`config.mk`:
```
export PLATFORM = ihp-sg13g2
export DESIGN_NAME = neuron_lif_flat
export DESIGN_NICKNAME = d
export VERILOG_FILES = /design/src/rtl/neuro_pkg.sv /design/src/rtl/neuron_lif_if.sv /design/src/rtl/neuron_cfg_chain.sv /design/src/rtl/neuron_lif.sv /design/src/flat_wrapper.sv
export SDC_FILE = /design/constraint.sdc
export NUM_CORES = 1
export LEC_CHECK = 0
export BUFFER_PORTS_ARGS = -buffer_cell sg13g2_buf_2
export CAP_MARGIN = 10
export CORE_UTILIZATION = 25
export CTS_BUF_LIST = sg13g2_buf_4 sg13g2_buf_8
export DETAILED_ROUTE_END_ITERATION = 7
export GPL_TIMING_DRIVEN = 0
export SYNTH_ARGS = -nofsm -noshare
export SYNTH_HDL_FRONTEND = slang
export SYNTH_SLANG_ARGS = --single-unit
```
`constraint.sdc`:
```
create_clock -name clk -period 2.65 [get_ports clk]
set_clock_uncertainty 0.05 [all_clocks]
set_input_delay 0.1325 -clock clk [delete_from_list [all_inputs] [get_ports clk]]
set_output_delay 0.1325 -clock clk [all_outputs]
set_load 0.02 [all_outputs]
```
`src/rtl/neuro_pkg.sv`:
```
`default_nettype none
// +------------------------------------------------------------------+
// | Module : neuro_pkg                                               |
// | Brief  : Shared constants, config-field offsets, clamp helper.   |
// | Rev    : 1.0  initial release                                    |
// +------------------------------------------------------------------+
package neuro_pkg;

    localparam int DEF_N_DEND  = 3;
    localparam int DEF_W_W     = 4;
    localparam int DEF_W_U     = 6;
    localparam int DEF_N_DECAY = 8;
    localparam int DEF_W_R     = 3;
    localparam int CLAMP_W     = 32;

    typedef enum logic [1:0] {
        ST_RUN     = 2'd0,
        ST_REFRACT = 2'd1,
        ST_CONFIG  = 2'd2
    } lif_state_e;

    function automatic int cfg_w(input int n_dend, input int w_w, input int n_decay,
                                 input int w_u, input int w_r);
        return n_dend * w_w + $clog2(n_decay) + w_u + w_r;
    endfunction

    // Field layout, LSB upward: w[0] .. w[N_DEND-1], tsel, thr, refr
    function automatic int tsel_lsb(input int n_dend, input int w_w);
        return n_dend * w_w;
    endfunction

    function automatic int thr_lsb(input int n_dend, input int w_w, input int n_decay);
        return n_dend * w_w + $clog2(n_decay);
    endfunction

    function automatic int refr_lsb(input int n_dend, input int w_w, input int n_decay,
                                    input int w_u);
        return n_dend * w_w + $clog2(n_decay) + w_u;
    endfunction

    function automatic logic [CLAMP_W-1:0] clamp_u(input logic signed [CLAMP_W-1:0] s,
                                                   input int w_u);
        logic signed [CLAMP_W-1:0] hi;
        hi = (32'sd1 <<< w_u) - 32'sd1;
        if (s < 0)
            return '0;
        else if (s > hi)
            return hi;
        return s;
    endfunction

endpackage
`default_nettype wire

```
`src/rtl/neuron_lif_if.sv`:
```
`default_nettype none
// +------------------------------------------------------------------+
// | Module : neuron_lif_if                                           |
// | Brief  : Tile-facing bundle: config shift path, spikes, decay.   |
// | Rev    : 1.0  initial release                                    |
// +------------------------------------------------------------------+
interface neuron_lif_if
    import neuro_pkg::*;
#(
    parameter int N_DEND  = DEF_N_DEND,
    parameter int N_DECAY = DEF_N_DECAY,
    parameter int W_U     = DEF_W_U
);
    logic              conf_en;
    logic              bs_in;
    logic              bs_out;
    logic              nn_reset;
    logic [N_DEND-1:0] dend;
    logic [N_DECAY-1:0] dbus;
    logic              axon;
    logic [W_U-1:0]    u_out;

    modport master (
        output conf_en, bs_in, nn_reset, dend, dbus,
        input  bs_out, axon, u_out
    );

    modport slave (
        input  conf_en, bs_in, nn_reset, dend, dbus,
        output bs_out, axon, u_out
    );
endinterface
`default_nettype wire

```
`src/rtl/neuron_cfg_chain.sv`:
```
`default_nettype none
// +------------------------------------------------------------------+
// | Module : neuron_cfg_chain                                        |
// | Brief  : Serial config shift register with decoded field slices. |
// | Rev    : 1.0  initial release                                    |
// +------------------------------------------------------------------+
module neuron_cfg_chain
    import neuro_pkg::*;
#(
    parameter int N_DEND  = DEF_N_DEND,
    parameter int W_W     = DEF_W_W,
    parameter int W_U     = DEF_W_U,
    parameter int N_DECAY = DEF_N_DECAY,
    parameter int W_R     = DEF_W_R
) (
    input  wire logic                     clk,
    input  wire logic                     rst_n,
    input  wire logic                     shift_en,
    input  wire logic                     bs_in,
    output logic                          bs_out,
    output logic [N_DEND*W_W-1:0]         w_flat,
    output logic [$clog2(N_DECAY)-1:0]    tsel,
    output logic [W_U-1:0]                thr,
    output logic [W_R-1:0]                refr
);
    localparam int SEL_W    = $clog2(N_DECAY);
    localparam int CFG_W    = cfg_w(N_DEND, W_W, N_DECAY, W_U, W_R);
    localparam int TSEL_LSB = tsel_lsb(N_DEND, W_W);
    localparam int THR_LSB  = thr_lsb(N_DEND, W_W, N_DECAY);
    localparam int REFR_LSB = refr_lsb(N_DEND, W_W, N_DECAY, W_U);

    logic [CFG_W-1:0] cfg_q;
    logic [CFG_W-1:0] cfg_d;

    always_comb begin
        cfg_d = cfg_q;
        if (shift_en)
            cfg_d = {cfg_q[CFG_W-2:0], bs_in};
    end

    always_ff @(posedge clk or negedge rst_n) begin
        if (!rst_n)
            cfg_q <= '0;
        else
            cfg_q <= cfg_d;
    end

    assign bs_out = cfg_q[CFG_W-1];
    assign w_flat = cfg_q[0 +: N_DEND*W_W];
    assign tsel   = cfg_q[TSEL_LSB +: SEL_W];
    assign thr    = cfg_q[THR_LSB +: W_U];
    assign refr   = cfg_q[REFR_LSB +: W_R];

endmodule
`default_nettype wire

```
`src/rtl/neuron_lif.sv`:
```
`default_nettype none
// +------------------------------------------------------------------+
// | Module : neuron_lif                                              |
// | Brief  : Leaky integrate-and-fire tile, signed weights, refract. |
// | Rev    : 1.0  initial release                                    |
// +------------------------------------------------------------------+
module neuron_lif
    import neuro_pkg::*;
#(
    parameter int N_DEND  = DEF_N_DEND,
    parameter int W_W     = DEF_W_W,
    parameter int W_U     = DEF_W_U,
    parameter int N_DECAY = DEF_N_DECAY,
    parameter int W_R     = DEF_W_R
) (
    input  wire logic  clk,
    input  wire logic  rst_n,
    neuron_lif_if.slave io
);
    localparam int SEL_W = $clog2(N_DECAY);
    localparam int SUM_W = W_U + W_W + $clog2(N_DEND) + 1;

    logic [N_DEND*W_W-1:0]  w_flat;
    logic [SEL_W-1:0]       tsel;
    logic [W_U-1:0]         thr;
    logic [W_R-1:0]         refr;

    logic [W_U-1:0]         u_q, u_d;
    logic [W_R-1:0]         rc_q, rc_d;
    logic                   axon_q, axon_d;

    logic signed [SUM_W-1:0] sum;
    logic [W_U-1:0]          v_int;
    logic [W_U-1:0]          v_dec;
    logic [(1<<SEL_W)-1:0]   dbus_ext;
    logic                    fire;
    lif_state_e              state;

    neuron_cfg_chain #(
        .N_DEND  (N_DEND),
        .W_W     (W_W),
        .W_U     (W_U),
        .N_DECAY (N_DECAY),
        .W_R     (W_R)
    ) u_cfg_chain (
        .clk      (clk),
        .rst_n    (rst_n),
        .shift_en (io.conf_en),
        .bs_in    (io.bs_in),
        .bs_out   (io.bs_out),
        .w_flat   (w_flat),
        .tsel     (tsel),
        .thr      (thr),
        .refr     (refr)
    );

    // Pad the decay bus so an out-of-range tsel reads a constant 0 line
    always_comb begin
        dbus_ext                = '0;
        dbus_ext[N_DECAY-1:0]   = io.dbus;
    end

    always_comb begin
        sum = SUM_W'($signed({1'b0, u_q}));
        for (int i = 0; i < N_DEND; i++) begin
            if (io.dend[i])
                sum = sum + SUM_W'($signed(w_flat[i*W_W +: W_W]));
        end
        v_int = W_U'(clamp_u(CLAMP_W'(sum), W_U));
        v_dec = dbus_ext[tsel] ? (v_int >> 1) : v_int;
        fire  = (thr != '0) && (v_dec >= thr);
    end

    always_comb begin
        if (io.conf_en)
            state = ST_CONFIG;
        else if (rc_q != '0)
            state = ST_REFRACT;
        else
            state = ST_RUN;
    end

    always_comb begin
        u_d    = u_q;
        rc_d   = rc_q;
        axon_d = 1'b0;
        if (io.nn_reset) begin
            u_d  = '0;
            rc_d = '0;
        end else begin
            case (state)
                ST_CONFIG: begin
                    u_d  = u_q;
                    rc_d = rc_q;
                end
                ST_REFRACT: begin
                    u_d  = '0;
                    rc_d = rc_q - W_R'(1);
                end
                default: begin
                    if (fire) begin
                        u_d    = '0;
                        rc_d   = refr;
                        axon_d = 1'b1;
                    end else begin
                        u_d    = v_dec;
                    end
                end
            endcase
        end
    end

    always_ff @(posedge clk or negedge rst_n) begin
        if (!rst_n) begin
            u_q    <= '0;
            rc_q   <= '0;
            axon_q <= 1'b0;
        end else begin
            u_q    <= u_d;
            rc_q   <= rc_d;
            axon_q <= axon_d;
        end
    end

    assign io.u_out = u_q;
    assign io.axon  = axon_q;

endmodule
`default_nettype wire
```
`src/flat_wrapper.sv`:
```
// flat-port wrapper written by rule: the top's interface ports become plain ports
module neuron_lif_flat import neuro_pkg::*;
#(
    parameter int N_DEND  = DEF_N_DEND,
    parameter int W_W     = DEF_W_W,
    parameter int W_U     = DEF_W_U,
    parameter int N_DECAY = DEF_N_DECAY,
    parameter int W_R     = DEF_W_R
)
  (clk, rst_n, io_conf_en, io_bs_in, io_nn_reset, io_dend, io_dbus, io_bs_out, io_axon, io_u_out);
  neuron_lif_if #(.N_DEND(N_DEND), .N_DECAY(N_DECAY), .W_U(W_U)) io_i ();
  input  wire logic clk;
  input  wire logic rst_n;
  input wire logic [$bits(io_i.conf_en)-1:0] io_conf_en;
  input wire logic [$bits(io_i.bs_in)-1:0] io_bs_in;
  input wire logic [$bits(io_i.nn_reset)-1:0] io_nn_reset;
  input wire logic [$bits(io_i.dend)-1:0] io_dend;
  input wire logic [$bits(io_i.dbus)-1:0] io_dbus;
  output wire logic [$bits(io_i.bs_out)-1:0] io_bs_out;
  output wire logic [$bits(io_i.axon)-1:0] io_axon;
  output wire logic [$bits(io_i.u_out)-1:0] io_u_out;
  assign io_i.conf_en = io_conf_en;
  assign io_i.bs_in = io_bs_in;
  assign io_i.nn_reset = io_nn_reset;
  assign io_i.dend = io_dend;
  assign io_i.dbus = io_dbus;
  assign io_bs_out = io_i.bs_out;
  assign io_axon = io_i.axon;
  assign io_u_out = io_i.u_out;
  neuron_lif #(.N_DEND(N_DEND), .W_W(W_W), .W_U(W_U), .N_DECAY(N_DECAY), .W_R(W_R)) u_core (.clk(clk), .rst_n(rst_n), .io(io_i));
endmodule
```
==> impl_metrics.env, run 1 <==
export IMPL_yosysWarnings=1
export IMPL_drv_cap=0
export IMPL_clock_sink_count=34
export IMPL_hold_path_class="input port to register"
export IMPL_crit_slowest_cell="mux2_1"
export IMPL_grt_max_degree=9
export IMPL_fmax_mhz=325
export IMPL_hold_buffers=0
export IMPL_pwr_share_clk=0.127
export IMPL_final_setup_tns_ps=-3990
export IMPL_port_buffers=20
export IMPL_final_period_utilization=1.16
export IMPL_cts_max_level=3
export IMPL_fp_dieH_um=188
export IMPL_rsz0062_at_grt="true"
export IMPL_first_global_vias=3410
export IMPL_yosys_area_top_type="dfrbpq_1"
export IMPL_slowest_delay_ps=200
export IMPL_ir_worst_vdd_mv=9.86
export IMPL_grt_usage=0.0512
export IMPL_setup_slack_ps=-425
export IMPL_final_max_slew_viol_count=0
export IMPL_syn_inst=422
export IMPL_synth_seq_area_share=0.286
export IMPL_cp_buffers_inverters=8
export IMPL_wl_mm=13.5
export IMPL_p_int_mw=2.02
export IMPL_outcome="finished with violations"
export IMPL_grt_pass1_wl_mm=21.5
export IMPL_gp_congestion=0.457
export IMPL_multiInputGateArea_mm2=0.00369
export IMPL_drtIter0Drc=349
export IMPL_p_sw_mw=1.30
export IMPL_synth_area_top_cells="dfrbpq_1, mux2_1, o21ai_1, nand2_1, nor3_1"
export IMPL_route_detailed_drc=0
export IMPL_combinationalPowerShare=0.578
export IMPL_cp_end_kind="register"
export IMPL_final_hold_violation_count=0
export IMPL_firstDrtPassIters=4
export IMPL_dp_hpwl_mm=9.87
export IMPL_vias=3511
export IMPL_rows=39
export IMPL_synth_top_area_frac=0.286
export IMPL_start_util=0.259
export IMPL_p_seq_frac=0.295
export IMPL_synth_distinct_cells=36
export IMPL_cts_max_path_buffers=2
export IMPL_syn_nets=438
export IMPL_cp_max_fo=6
export IMPL_diodes=0
export IMPL_crit_path_start_kind="register"
export IMPL_antenna_found_initial=0
export IMPL_avgSynthCellArea_um2=13.8
export IMPL_nets=545
export IMPL_synth_area_mm2=0.00582
export IMPL_clk_latency_ps=170
export IMPL_crit_arrival_ps=3060
export IMPL_nFillCells=1525
export IMPL_critical_path_required_ps=2630
export IMPL_tightest_slew_ps=299
export IMPL_io_pins=24
export IMPL_ant_nets=0
export IMPL_seq_area_mm2=0.00167
export IMPL_drive_above_1_share=0.167
export IMPL_slew_headroom=0.881
export IMPL_cts_buffers=9
export IMPL_setup_viol=10
export IMPL_power_density_mw_per_mm2=477
export IMPL_crit_chain="buf_8 -> buf_16 -> a21o_1 -> o21ai_1 -> mux2_1 -> a21o_1 -> o21ai_1 -> buf_2 -> buf_2 -> and4_1 -> a22oi_1 -> xnor2_1 -> a21o_1 -> a221oi_1 -> buf_4 -> buf_8 -> nand3b_1 -> nand3_1 -> buf_1 -> a22oi_1 -> a221oi_1 -> buf_2 -> a221oi_1"
export IMPL_die_area_mm2=0.0352
export IMPL_tritoncts="built"
export IMPL_wl_per_cell_um=25.3
export IMPL_die_w_um=188
export IMPL_critical_path_class="register to register"
export IMPL_core_area_mm2=0.0224
export IMPL_dp_cells=468
export IMPL_n_tap_cell=0
export IMPL_root_buffer="buf_8"
export IMPL_min_period_ps=3070
export IMPL_path_delay_family="compound AO/OA/AOI/OAI gates"
export IMPL_stdcell_count=533
export IMPL_power_leakage_nw=998
export IMPL_overflow=0
export IMPL_violations="negative setup slack"
export IMPL_viasPerCell=6.59
export IMPL_synth_seq_cells=34
export IMPL_drv_fanout=0
export IMPL_area_growth_pct=19.7
export IMPL_p_sw_frac=0.390
export IMPL_clk_pin_slew_ps=30
## synthesized netlist by cell type
| cell type | n |
|---|---|
| nand3b_1 | 1 |
| mux2_2 | 1 |
| inv_1 | 22 |
| nor2b_1 | 7 |
| nand2_1 | 37 |
| dfrbpq_1 | 34 |
| nor4_2 | 3 |
| a22oi_1 | 8 |
| o21ai_1 | 34 |
| a21oi_2 | 2 |
| and3_1 | 8 |
| buf_1 | 14 |
| nor2_1 | 32 |
| or3_1 | 4 |
| mux2_1 | 26 |
| nand3_1 | 15 |
| a221oi_1 | 13 |
| and4_1 | 11 |
| and2_1 | 9 |
| nor4_1 | 6 |
| mux4_1 | 2 |
| or2_1 | 4 |
| and2_2 | 3 |
| a21o_1 | 16 |
| nand4_1 | 4 |
| nand2_2 | 2 |
| buf_8 | 3 |
| nand2b_1 | 8 |
| buf_16 | 1 |
| buf_2 | 10 |
| buf_4 | 7 |
| nor3_1 | 29 |
| or4_1 | 3 |
| xor2_1 | 3 |
| a21oi_1 | 25 |
| xnor2_1 | 15 |
## power by group through the flow
stage               Combinational [mW]  Sequential (mW)  Clock [mW]
global route                      2.11            0.995       0.453
CTS                               1.84            0.980       0.427
detailed placement                1.62            0.986           0
global placement                  1.55            0.985           0
finish                            1.92            0.981       0.421
floorplan                         1.23            0.985           0
## metrics by stage
stage           util  setup slack (ps)  total power [mW]  cell area (um2)  hold slack, ps
2_1_floorplan      -             -88.1              2.22             5830             180
3_3_place_gp   0.268              -364              2.53             6010             273
3_5_place_dp   0.276              -799              2.61             6200             272
4_1_cts        0.306              -355              3.25             6870            89.6
5_1_grt        0.310              -678              3.56             6960            82.5
6_report       0.310              -425              3.32             6960            99.8
## routing by layer
layer / up-vias / GRT usage / routed length, um
Metal4: 0 / 0.00540 / 979
Metal5: - / 0 / 0
Metal2: 1582 / 0.132 / 7080
Metal1: 1755 / - / -
Metal3: 174 / 0.0745 / 5430
## worst paths after layout
kind | start | end | slack (ps) | cells after the start
setup / recovery | u_core.io.u_out[1] | u_core.rc_q[1] | -420 | 23
hold / removal | io_bs_in | u_core.u_cfg_chain.cfg_q[0] | 100 | 2
setup reg to reg | u_core.io.u_out[1] | u_core.rc_q[1] | -420 | 23
hold reg to reg | u_core.u_cfg_chain.cfg_q[23] | u_core.u_cfg_chain.cfg_q[23] | 290 | 1
max in group asynchronous | rst_n | u_core.u_cfg_chain.cfg_q[10] | 1970 | 3
min in group asynchronous | rst_n | u_core.u_cfg_chain.cfg_q[11] | 260 | 2
## state kept, by name, indices dropped and copies added (netlist names)
signal / cells
u_core.io.axon: 1
u_core.io.u_out: 6
u_core.rc_q: 3
u_core.u_cfg_chain.cfg_q: 24
## logic make-up (layout without fill, tap and decap cells)
family / count (synthesis) / in the layout / synth area share
multiplexers: 29 / 29 / 0.0976
flip-flops: 34 / 34 / 0.286
buffers and inverters: 57 / 168 / 0.0911
XOR/XNOR: 18 / 18 / 0.0449
AND/OR/NAND/NOR: 186 / 186 / 0.301
AO/OA/AOI/OAI: 98 / 98 / 0.179
## cells in the final DEF (no fill, tap or decap), drive strengths merged, types with 8 or more instances in the layout
| cell type | instances |
|---|---|
| a21o | 16 |
| a21oi | 27 |
| a221oi | 13 |
| a22oi | 8 |
| and2 | 12 |
| and3 | 8 |
| and4 | 11 |
| buf | 140 |
| dfrbpq | 34 |
| inv | 28 |
| mux2 | 27 |
| nand2 | 39 |
| nand2b | 8 |
| nand3 | 15 |
| nor2 | 32 |
| nor3 | 29 |
| nor4 | 9 |
| o21ai | 34 |
| xnor2 | 15 |
## repair_timing
| action | in CTS | in global routing |
|---|---|---|
| resized for setup | 24 | 8 |
| endpoints found under the hold margin | 0 | 0 |
| pin swaps | 25 | 16 |
| setup endpoints to repair | 10 | 10 |
| setup buffers | 46 | 8 |
## layout make-up
cell class / instances / area share
Multi-Input combinational cell: 331 / 0.530
Sequential cell: 34 / 0.240
Timing Repair Buffer: 99 / 0.125
Buffer: 32 / 0.0537
Clock buffer: 9 / 0.0305
Inverter: 22 / 0.0172
Clock inverter: 6 / 0.00469
No activity file was read; power rests on OpenSTA's default activity.
==> run 2, diff against run 1 <==
Settings changed: GPL_TIMING_DRIVEN 0 to default.
==> run 2 against run 1 <==
The run still ends with negative setup slack unresolved. Combinational power rose by 16%. Clock power barely moved. Clock-buffer cell count did not move. Utilization rose by 2.1 points. Design area rose by 6.6%. Power rose by 10%. Critical path depth fell by 5. First-iteration DRC count fell by 25%. Sequential power barely moved. Sequential share of layout area fell by 1.5 points. Die area did not move.
==> impl_metrics.env, run 2 (synthesis results as in run 1) <==
export IMPL_critical_path_required_ps=2610
export IMPL_slew_headroom=0.905
export IMPL_ff2ff_path_depth=18
export IMPL_min_period_ps=3030
export IMPL_crit_end="u_core.rc_q[1]"
export IMPL_antenna_found_initial=0
export IMPL_postLayoutCoreUtil=0.331
export IMPL_cp_max_fo=6
export IMPL_metal2_length_mm=7.46
export IMPL_ir_worst_vdd_mv=6.65
export IMPL_drtIter0Drc=262
export IMPL_nFillCells=1501
export IMPL_final_max_slew_viol_count=0
export IMPL_cts_buffers=9
export IMPL_drive_above_1_share=0.155
export IMPL_drv_cap=0
export IMPL_hold_buffers=0
export IMPL_drv_fanout=0
export IMPL_die_w_um=188
export IMPL_io_pins=24
export IMPL_largest_register_ffs=24
export IMPL_dp_hpwl_mm=10.1
export IMPL_firstDrtPassIters=4
export IMPL_core_area_mm2=0.0224
export IMPL_ant_nets=0
export IMPL_port_buffers=23
export IMPL_grt_usage=0.0505
export IMPL_power_density_mw_per_mm2=492
export IMPL_tightest_slew_ps=239
export IMPL_routed_top_layer="Metal5"
export IMPL_cp_end_kind="register"
export IMPL_crit_arrival_ps=3000
export IMPL_area_growth_pct=27.6
export IMPL_dr_wl_metal4_um=955
export IMPL_viasPerCell=6.04
export IMPL_crit_path_start_kind="register"
export IMPL_top_register="u_core.u_cfg_chain.cfg_q"
export IMPL_wl_metal3_mm=5.09
export IMPL_cp_startpoint="u_core.io.u_out[0]"
export IMPL_wl_mm=13.5
export IMPL_stdcell_count=606
export IMPL_setup_viol=10
export IMPL_die_area_mm2=0.0352
export IMPL_rrSetupSlack_ps=-380
export IMPL_grt_pass1_wl_mm=21.6
export IMPL_hold_depth=2
export IMPL_diodes=0
export IMPL_vias=3660
export IMPL_wl_per_cell_um=22.3
export IMPL_power_leakage_nw=969
export IMPL_grt_max_degree=9
export IMPL_final_cell_mix="buf_1, buf_2, nand2_1, o21ai_1, dfrbpq_1"
export IMPL_rows=39
export IMPL_final_hold_violation_count=0
export IMPL_r2r_start="u_core.io.u_out[0]"
export IMPL_final_area_mm2=0.00742
export IMPL_start_util=0.259
export IMPL_cts_max_path_buffers=2
export IMPL_whs_ps=111
export IMPL_dp_cells=550
export IMPL_final_common_cell="buf_1"
export IMPL_rsz0062_at_grt="true"
export IMPL_clk_pin_slew_ps=30
export IMPL_root_buffer="buf_8"
export IMPL_setup_slack_ps=-383
export IMPL_first_global_vias=3609
export IMPL_fmax_mhz=330
export IMPL_clk_latency_ps=170
export IMPL_outcome="finished with violations"
export IMPL_nets=618
export IMPL_violations="negative setup slack"
export IMPL_dpl_cell_area_mm2=0.00671
export IMPL_clock_sink_count=34
export IMPL_route_detailed_drc=0
export IMPL_cts_max_level=3
export IMPL_gp_congestion=0.488
export IMPL_hold_path_class="input port to register"
export IMPL_tritoncts="built"
export IMPL_n_tap_cell=0
export IMPL_final_period_utilization=1.14
export IMPL_overflow=0
export IMPL_critical_path_class="register to register"
export IMPL_r2r_end="u_core.rc_q[1]"
export IMPL_fp_dieH_um=188
[run 2: worst min path at each step]
| stage | slack (ps) | startpoint | endpoint |
|---|---|---|---|
| floorplan | 180 | rst_n | u_core.io.axon |
| global placement | 280 | u_core.u_cfg_chain.cfg_q[22] | u_core.u_cfg_chain.cfg_q[23] |
| detailed placement | 280 | u_core.u_cfg_chain.cfg_q[22] | u_core.u_cfg_chain.cfg_q[22] |
| CTS | 100 | io_bs_in | u_core.u_cfg_chain.cfg_q[0] |
| global route | 90 | io_bs_in | u_core.u_cfg_chain.cfg_q[0] |
| finish | 110 | io_bs_in | u_core.u_cfg_chain.cfg_q[0] |
[run 2: report_power, final]
group | internal (mW) | total [mW] | switching (mW)
logic | 1.06 | 2.23 | 1.17
clock network | 0.256 | 0.420 | 0.163
registers | 0.894 | 1.00 | 0.111
[run 2: area by class of cell]
cell class	instances	area, um2	share of cell area
multi-input combinational	331	3750	0.506
sequential	34	1670	0.225
timing repair buffer	204	1640	0.220
clock buffer	9	212	0.0286
inverter	22	120	0.0161
clock inverter	6	32.7	0.00440
[run 2: metal layers]
| layer | vias up | GRT usage |
|---|---|---|
| Metal1 | 1897 | - |
| Metal2 | 1627 | 0.138 |
| Metal3 | 134 | 0.0696 |
| Metal4 | 2 | 0.00289 |
| Metal5 | - | 0 |
[run 2: what timing repair did]
item / CTS / global route
gates resized for setup: 25 / 10
pin swaps: 32 / 28
gates cloned: 0 / 0
setup endpoints to repair: 10 / 10
setup buffers: 33 / 11
[run 2: critical path, cell delays in order, from the launching register on]
cell and delay, ps:
dfrbpq_2 210, and3_1 90, o21ai_1 140, mux2_1 200, a21o_1 120, o21ai_1 160
buf_2 140, and4_1 170, a22oi_1 80, a221oi_1 190, buf_2 130, buf_1 70
nand2_2 100, a221oi_1 210, nor3_2 110, a21o_1 140, a221oi_1 210, a221oi_1 180
a221oi_1 180
[run 2: per-stage QoR]
step | power, mW | TNS (ps) | worst slack [ps]
3_5_place_dp | 2.86 | -3620 | -404
2_1_floorplan | 2.22 | -625 | -88.1
6_report | 3.65 | -3490 | -383
5_1_grt | 3.91 | -5340 | -567
4_1_cts | 3.54 | -2050 | -243
3_3_place_gp | 2.81 | -2420 | -275
==> run 3, diff against run 2 <==
Settings changed: TNS_END_PERCENT from default to 50.
==> run 3 against run 2 <==
The run still ends with negative setup slack unresolved. First-iteration DRC count shrank 15%. Hold slack lost 2.7 ps. Flip-flop and latch count unchanged. Combinational power down 4%. Register-to-register slack improved by 90 ps. Die area stayed put. Fmax is 3.0% higher. Clock-buffer cell count unchanged. Non-clock buffer count decreased by 5.
==> impl_metrics.env, run 3 (synthesis results as in run 1) <==
export IMPL_outcome="finished with violations"
export IMPL_violations="negative setup slack"
export IMPL_route_detailed_drc=0
export IMPL_wl_per_cell_um=22.5
export IMPL_final_cell_mix="buf_1, buf_2, nand2_1, o21ai_1, dfrbpq_1"
export IMPL_grt_pass1_wl_mm=21.3
export IMPL_port_buffers=23
export IMPL_core_area_mm2=0.0224
export IMPL_fmax_mhz=340
export IMPL_overflow=0
export IMPL_ff2ff_path_depth=19
export IMPL_cts_max_level=3
export IMPL_ir_worst_vdd_mv=5.17
export IMPL_fp_dieH_um=188
export IMPL_final_hold_violation_count=0
export IMPL_hold_path_class="input port to register"
export IMPL_combinationalPowerShare=0.600
export IMPL_hold_buffers=0
export IMPL_top_register="u_core.u_cfg_chain.cfg_q"
export IMPL_critical_path_class="register to register"
export IMPL_hold_depth=2
export IMPL_stdcell_count=601
export IMPL_cp_end_kind="register"
export IMPL_metal2_length_mm=7.26
export IMPL_crit_path_start_kind="register"
export IMPL_setup_slack_ps=-295
export IMPL_firstDrtPassIters=5
export IMPL_setup_viol=10
export IMPL_dp_hpwl_mm=10.2
export IMPL_root_buffer="buf_8"
export IMPL_final_period_utilization=1.11
export IMPL_r2r_end="u_core.io.u_out[2]"
export IMPL_power_density_mw_per_mm2=482
export IMPL_cp_max_fo=7
export IMPL_viasPerCell=6.11
export IMPL_pwr_share_clk=0.119
export IMPL_n_tap_cell=0
export IMPL_rsz0062_at_grt="true"
export IMPL_rows=39
export IMPL_drtIter0Drc=224
export IMPL_wl_mm=13.5
export IMPL_nets=613
export IMPL_cts_buffers=9
export IMPL_grt_usage=0.0508
export IMPL_clk_latency_ps=170
export IMPL_worstHoldEndpoint="u_core.u_cfg_chain.cfg_q[0]"
export IMPL_start_util=0.259
export IMPL_drive_above_1_share=0.160
export IMPL_area_growth_pct=26.9
export IMPL_tritoncts="built"
export IMPL_gp_congestion=0.471
export IMPL_dpl_cell_area_mm2=0.00668
export IMPL_p_sw_mw=1.39
export IMPL_cpMostUsedCell="a221oi_1"
export IMPL_final_max_slew_viol_count=0
export IMPL_crit_slowest_cell="dfrbpq_2"
export IMPL_clk_pin_slew_ps=30
export IMPL_ant_nets=0
export IMPL_drv_fanout=0
export IMPL_critical_path_required_ps=2660
export IMPL_wl_metal3_mm=5.34
export IMPL_slowest_delay_ps=210
export IMPL_drv_cap=0
export IMPL_dp_cells=547
export IMPL_dp_slack_ps=-384
export IMPL_dr_wl_metal4_um=905
export IMPL_p_sw_frac=0.390
export IMPL_nFillCells=1521
export IMPL_grt_max_degree=9
export IMPL_die_w_um=188
export IMPL_clock_sink_count=34
export IMPL_final_area_mm2=0.00739
export IMPL_r2r_start="u_core.io.u_out[0]"
export IMPL_first_global_vias=3562
export IMPL_io_pins=24
export IMPL_min_period_ps=2940
export IMPL_largest_register_ffs=24
export IMPL_antenna_found_initial=0
export IMPL_cts_max_path_buffers=2
export IMPL_power_leakage_nw=970
export IMPL_hold_path_startpoint="io_bs_in"
export IMPL_whs_ps=108
export IMPL_p_int_mw=2.17
export IMPL_die_area_mm2=0.0352
export IMPL_finalPower_mw=3.56
export IMPL_diodes=0
export IMPL_final_common_cell="buf_1"
export IMPL_slew_headroom=0.902
export IMPL_vias=3674
export IMPL_rrSetupSlack_ps=-290
export IMPL_p_seq_frac=0.281
export IMPL_tightest_slew_ps=246
export IMPL_crit_arrival_ps=2950
export IMPL_crit_chain="and3_1 -> o21ai_1 -> mux2_1 -> a21o_1 -> o21ai_1 -> buf_2 -> mux2_1 -> a221oi_1 -> buf_2 -> buf_1 -> nand4_1 -> a221oi_1 -> a221oi_1 -> nor2_1 -> nor3_1 -> a221oi_1 -> a22oi_1 -> buf_4 -> a21o_1"
[run 3: cell type report]
type / instances / area [um2] / area share
repair buffers: 199 / 1610 / 0.218
clock inverters: 6 / 32.7 / 0.00442
inverters: 22 / 120 / 0.0162
clock buffers: 9 / 212 / 0.0287
flip-flops and latches: 34 / 1670 / 0.226
multi-input cells: 331 / 3740 / 0.506
[run 3: critical path, delay by kind of cell (launching register included)]
family,cells,cell delay (ps)
flip-flops,1,210
AO/OA/AOI/OAI,9,1280
AND/OR/NAND/NOR,4,450
buffers and inverters,4,450
multiplexers,2,380
[run 3: power groups by stage]
stage               Sequential (mW)  Clock [mW]  Combinational [mW]
floorplan                     0.985           0                1.23
global placement               1.00           0                1.78
detailed placement             1.00           0                1.83
CTS                            1.00       0.432                2.03
global route                   1.02       0.457                2.34
finish                         1.00       0.424                2.14
[run 3: metal layers]
metal,global-route usage,share of wire
Metal2,0.136,0.54
Metal3,0.0720,0.40
Metal4,0.00251,0.067
Metal5,0,0.00037
[run 3: worst max path at each step]
stage               slack [ps]               start                  to
floorplan                  -90  u_core.io.u_out[0]      u_core.rc_q[1]
global placement          -250  u_core.io.u_out[1]      u_core.rc_q[1]
detailed placement        -380  u_core.io.u_out[1]      u_core.rc_q[2]
CTS                       -200  u_core.io.u_out[0]      u_core.rc_q[0]
global route              -500  u_core.io.u_out[0]      u_core.rc_q[1]
finish                    -290  u_core.io.u_out[0]  u_core.io.u_out[2]
[run 3: what timing repair did]
| item | 4_1_cts | 5_1_grt |
|---|---|---|
| cloned | 0 | 0 |
| pin swaps | 31 | 46 |
| setup endpoints to repair | 10 | 10 |
| gates resized for setup | 24 | 15 |
| setup buffers | 31 | 11 |
[run 3: through the flow]
step | setup TNS, ps | util
after floorplan | -649 | -
after global placement | -2380 | 0.298
after detailed placement | -3530 | 0.298
after CTS | -1900 | 0.323
after global routing | -4820 | 0.329
final | -2840 | 0.329
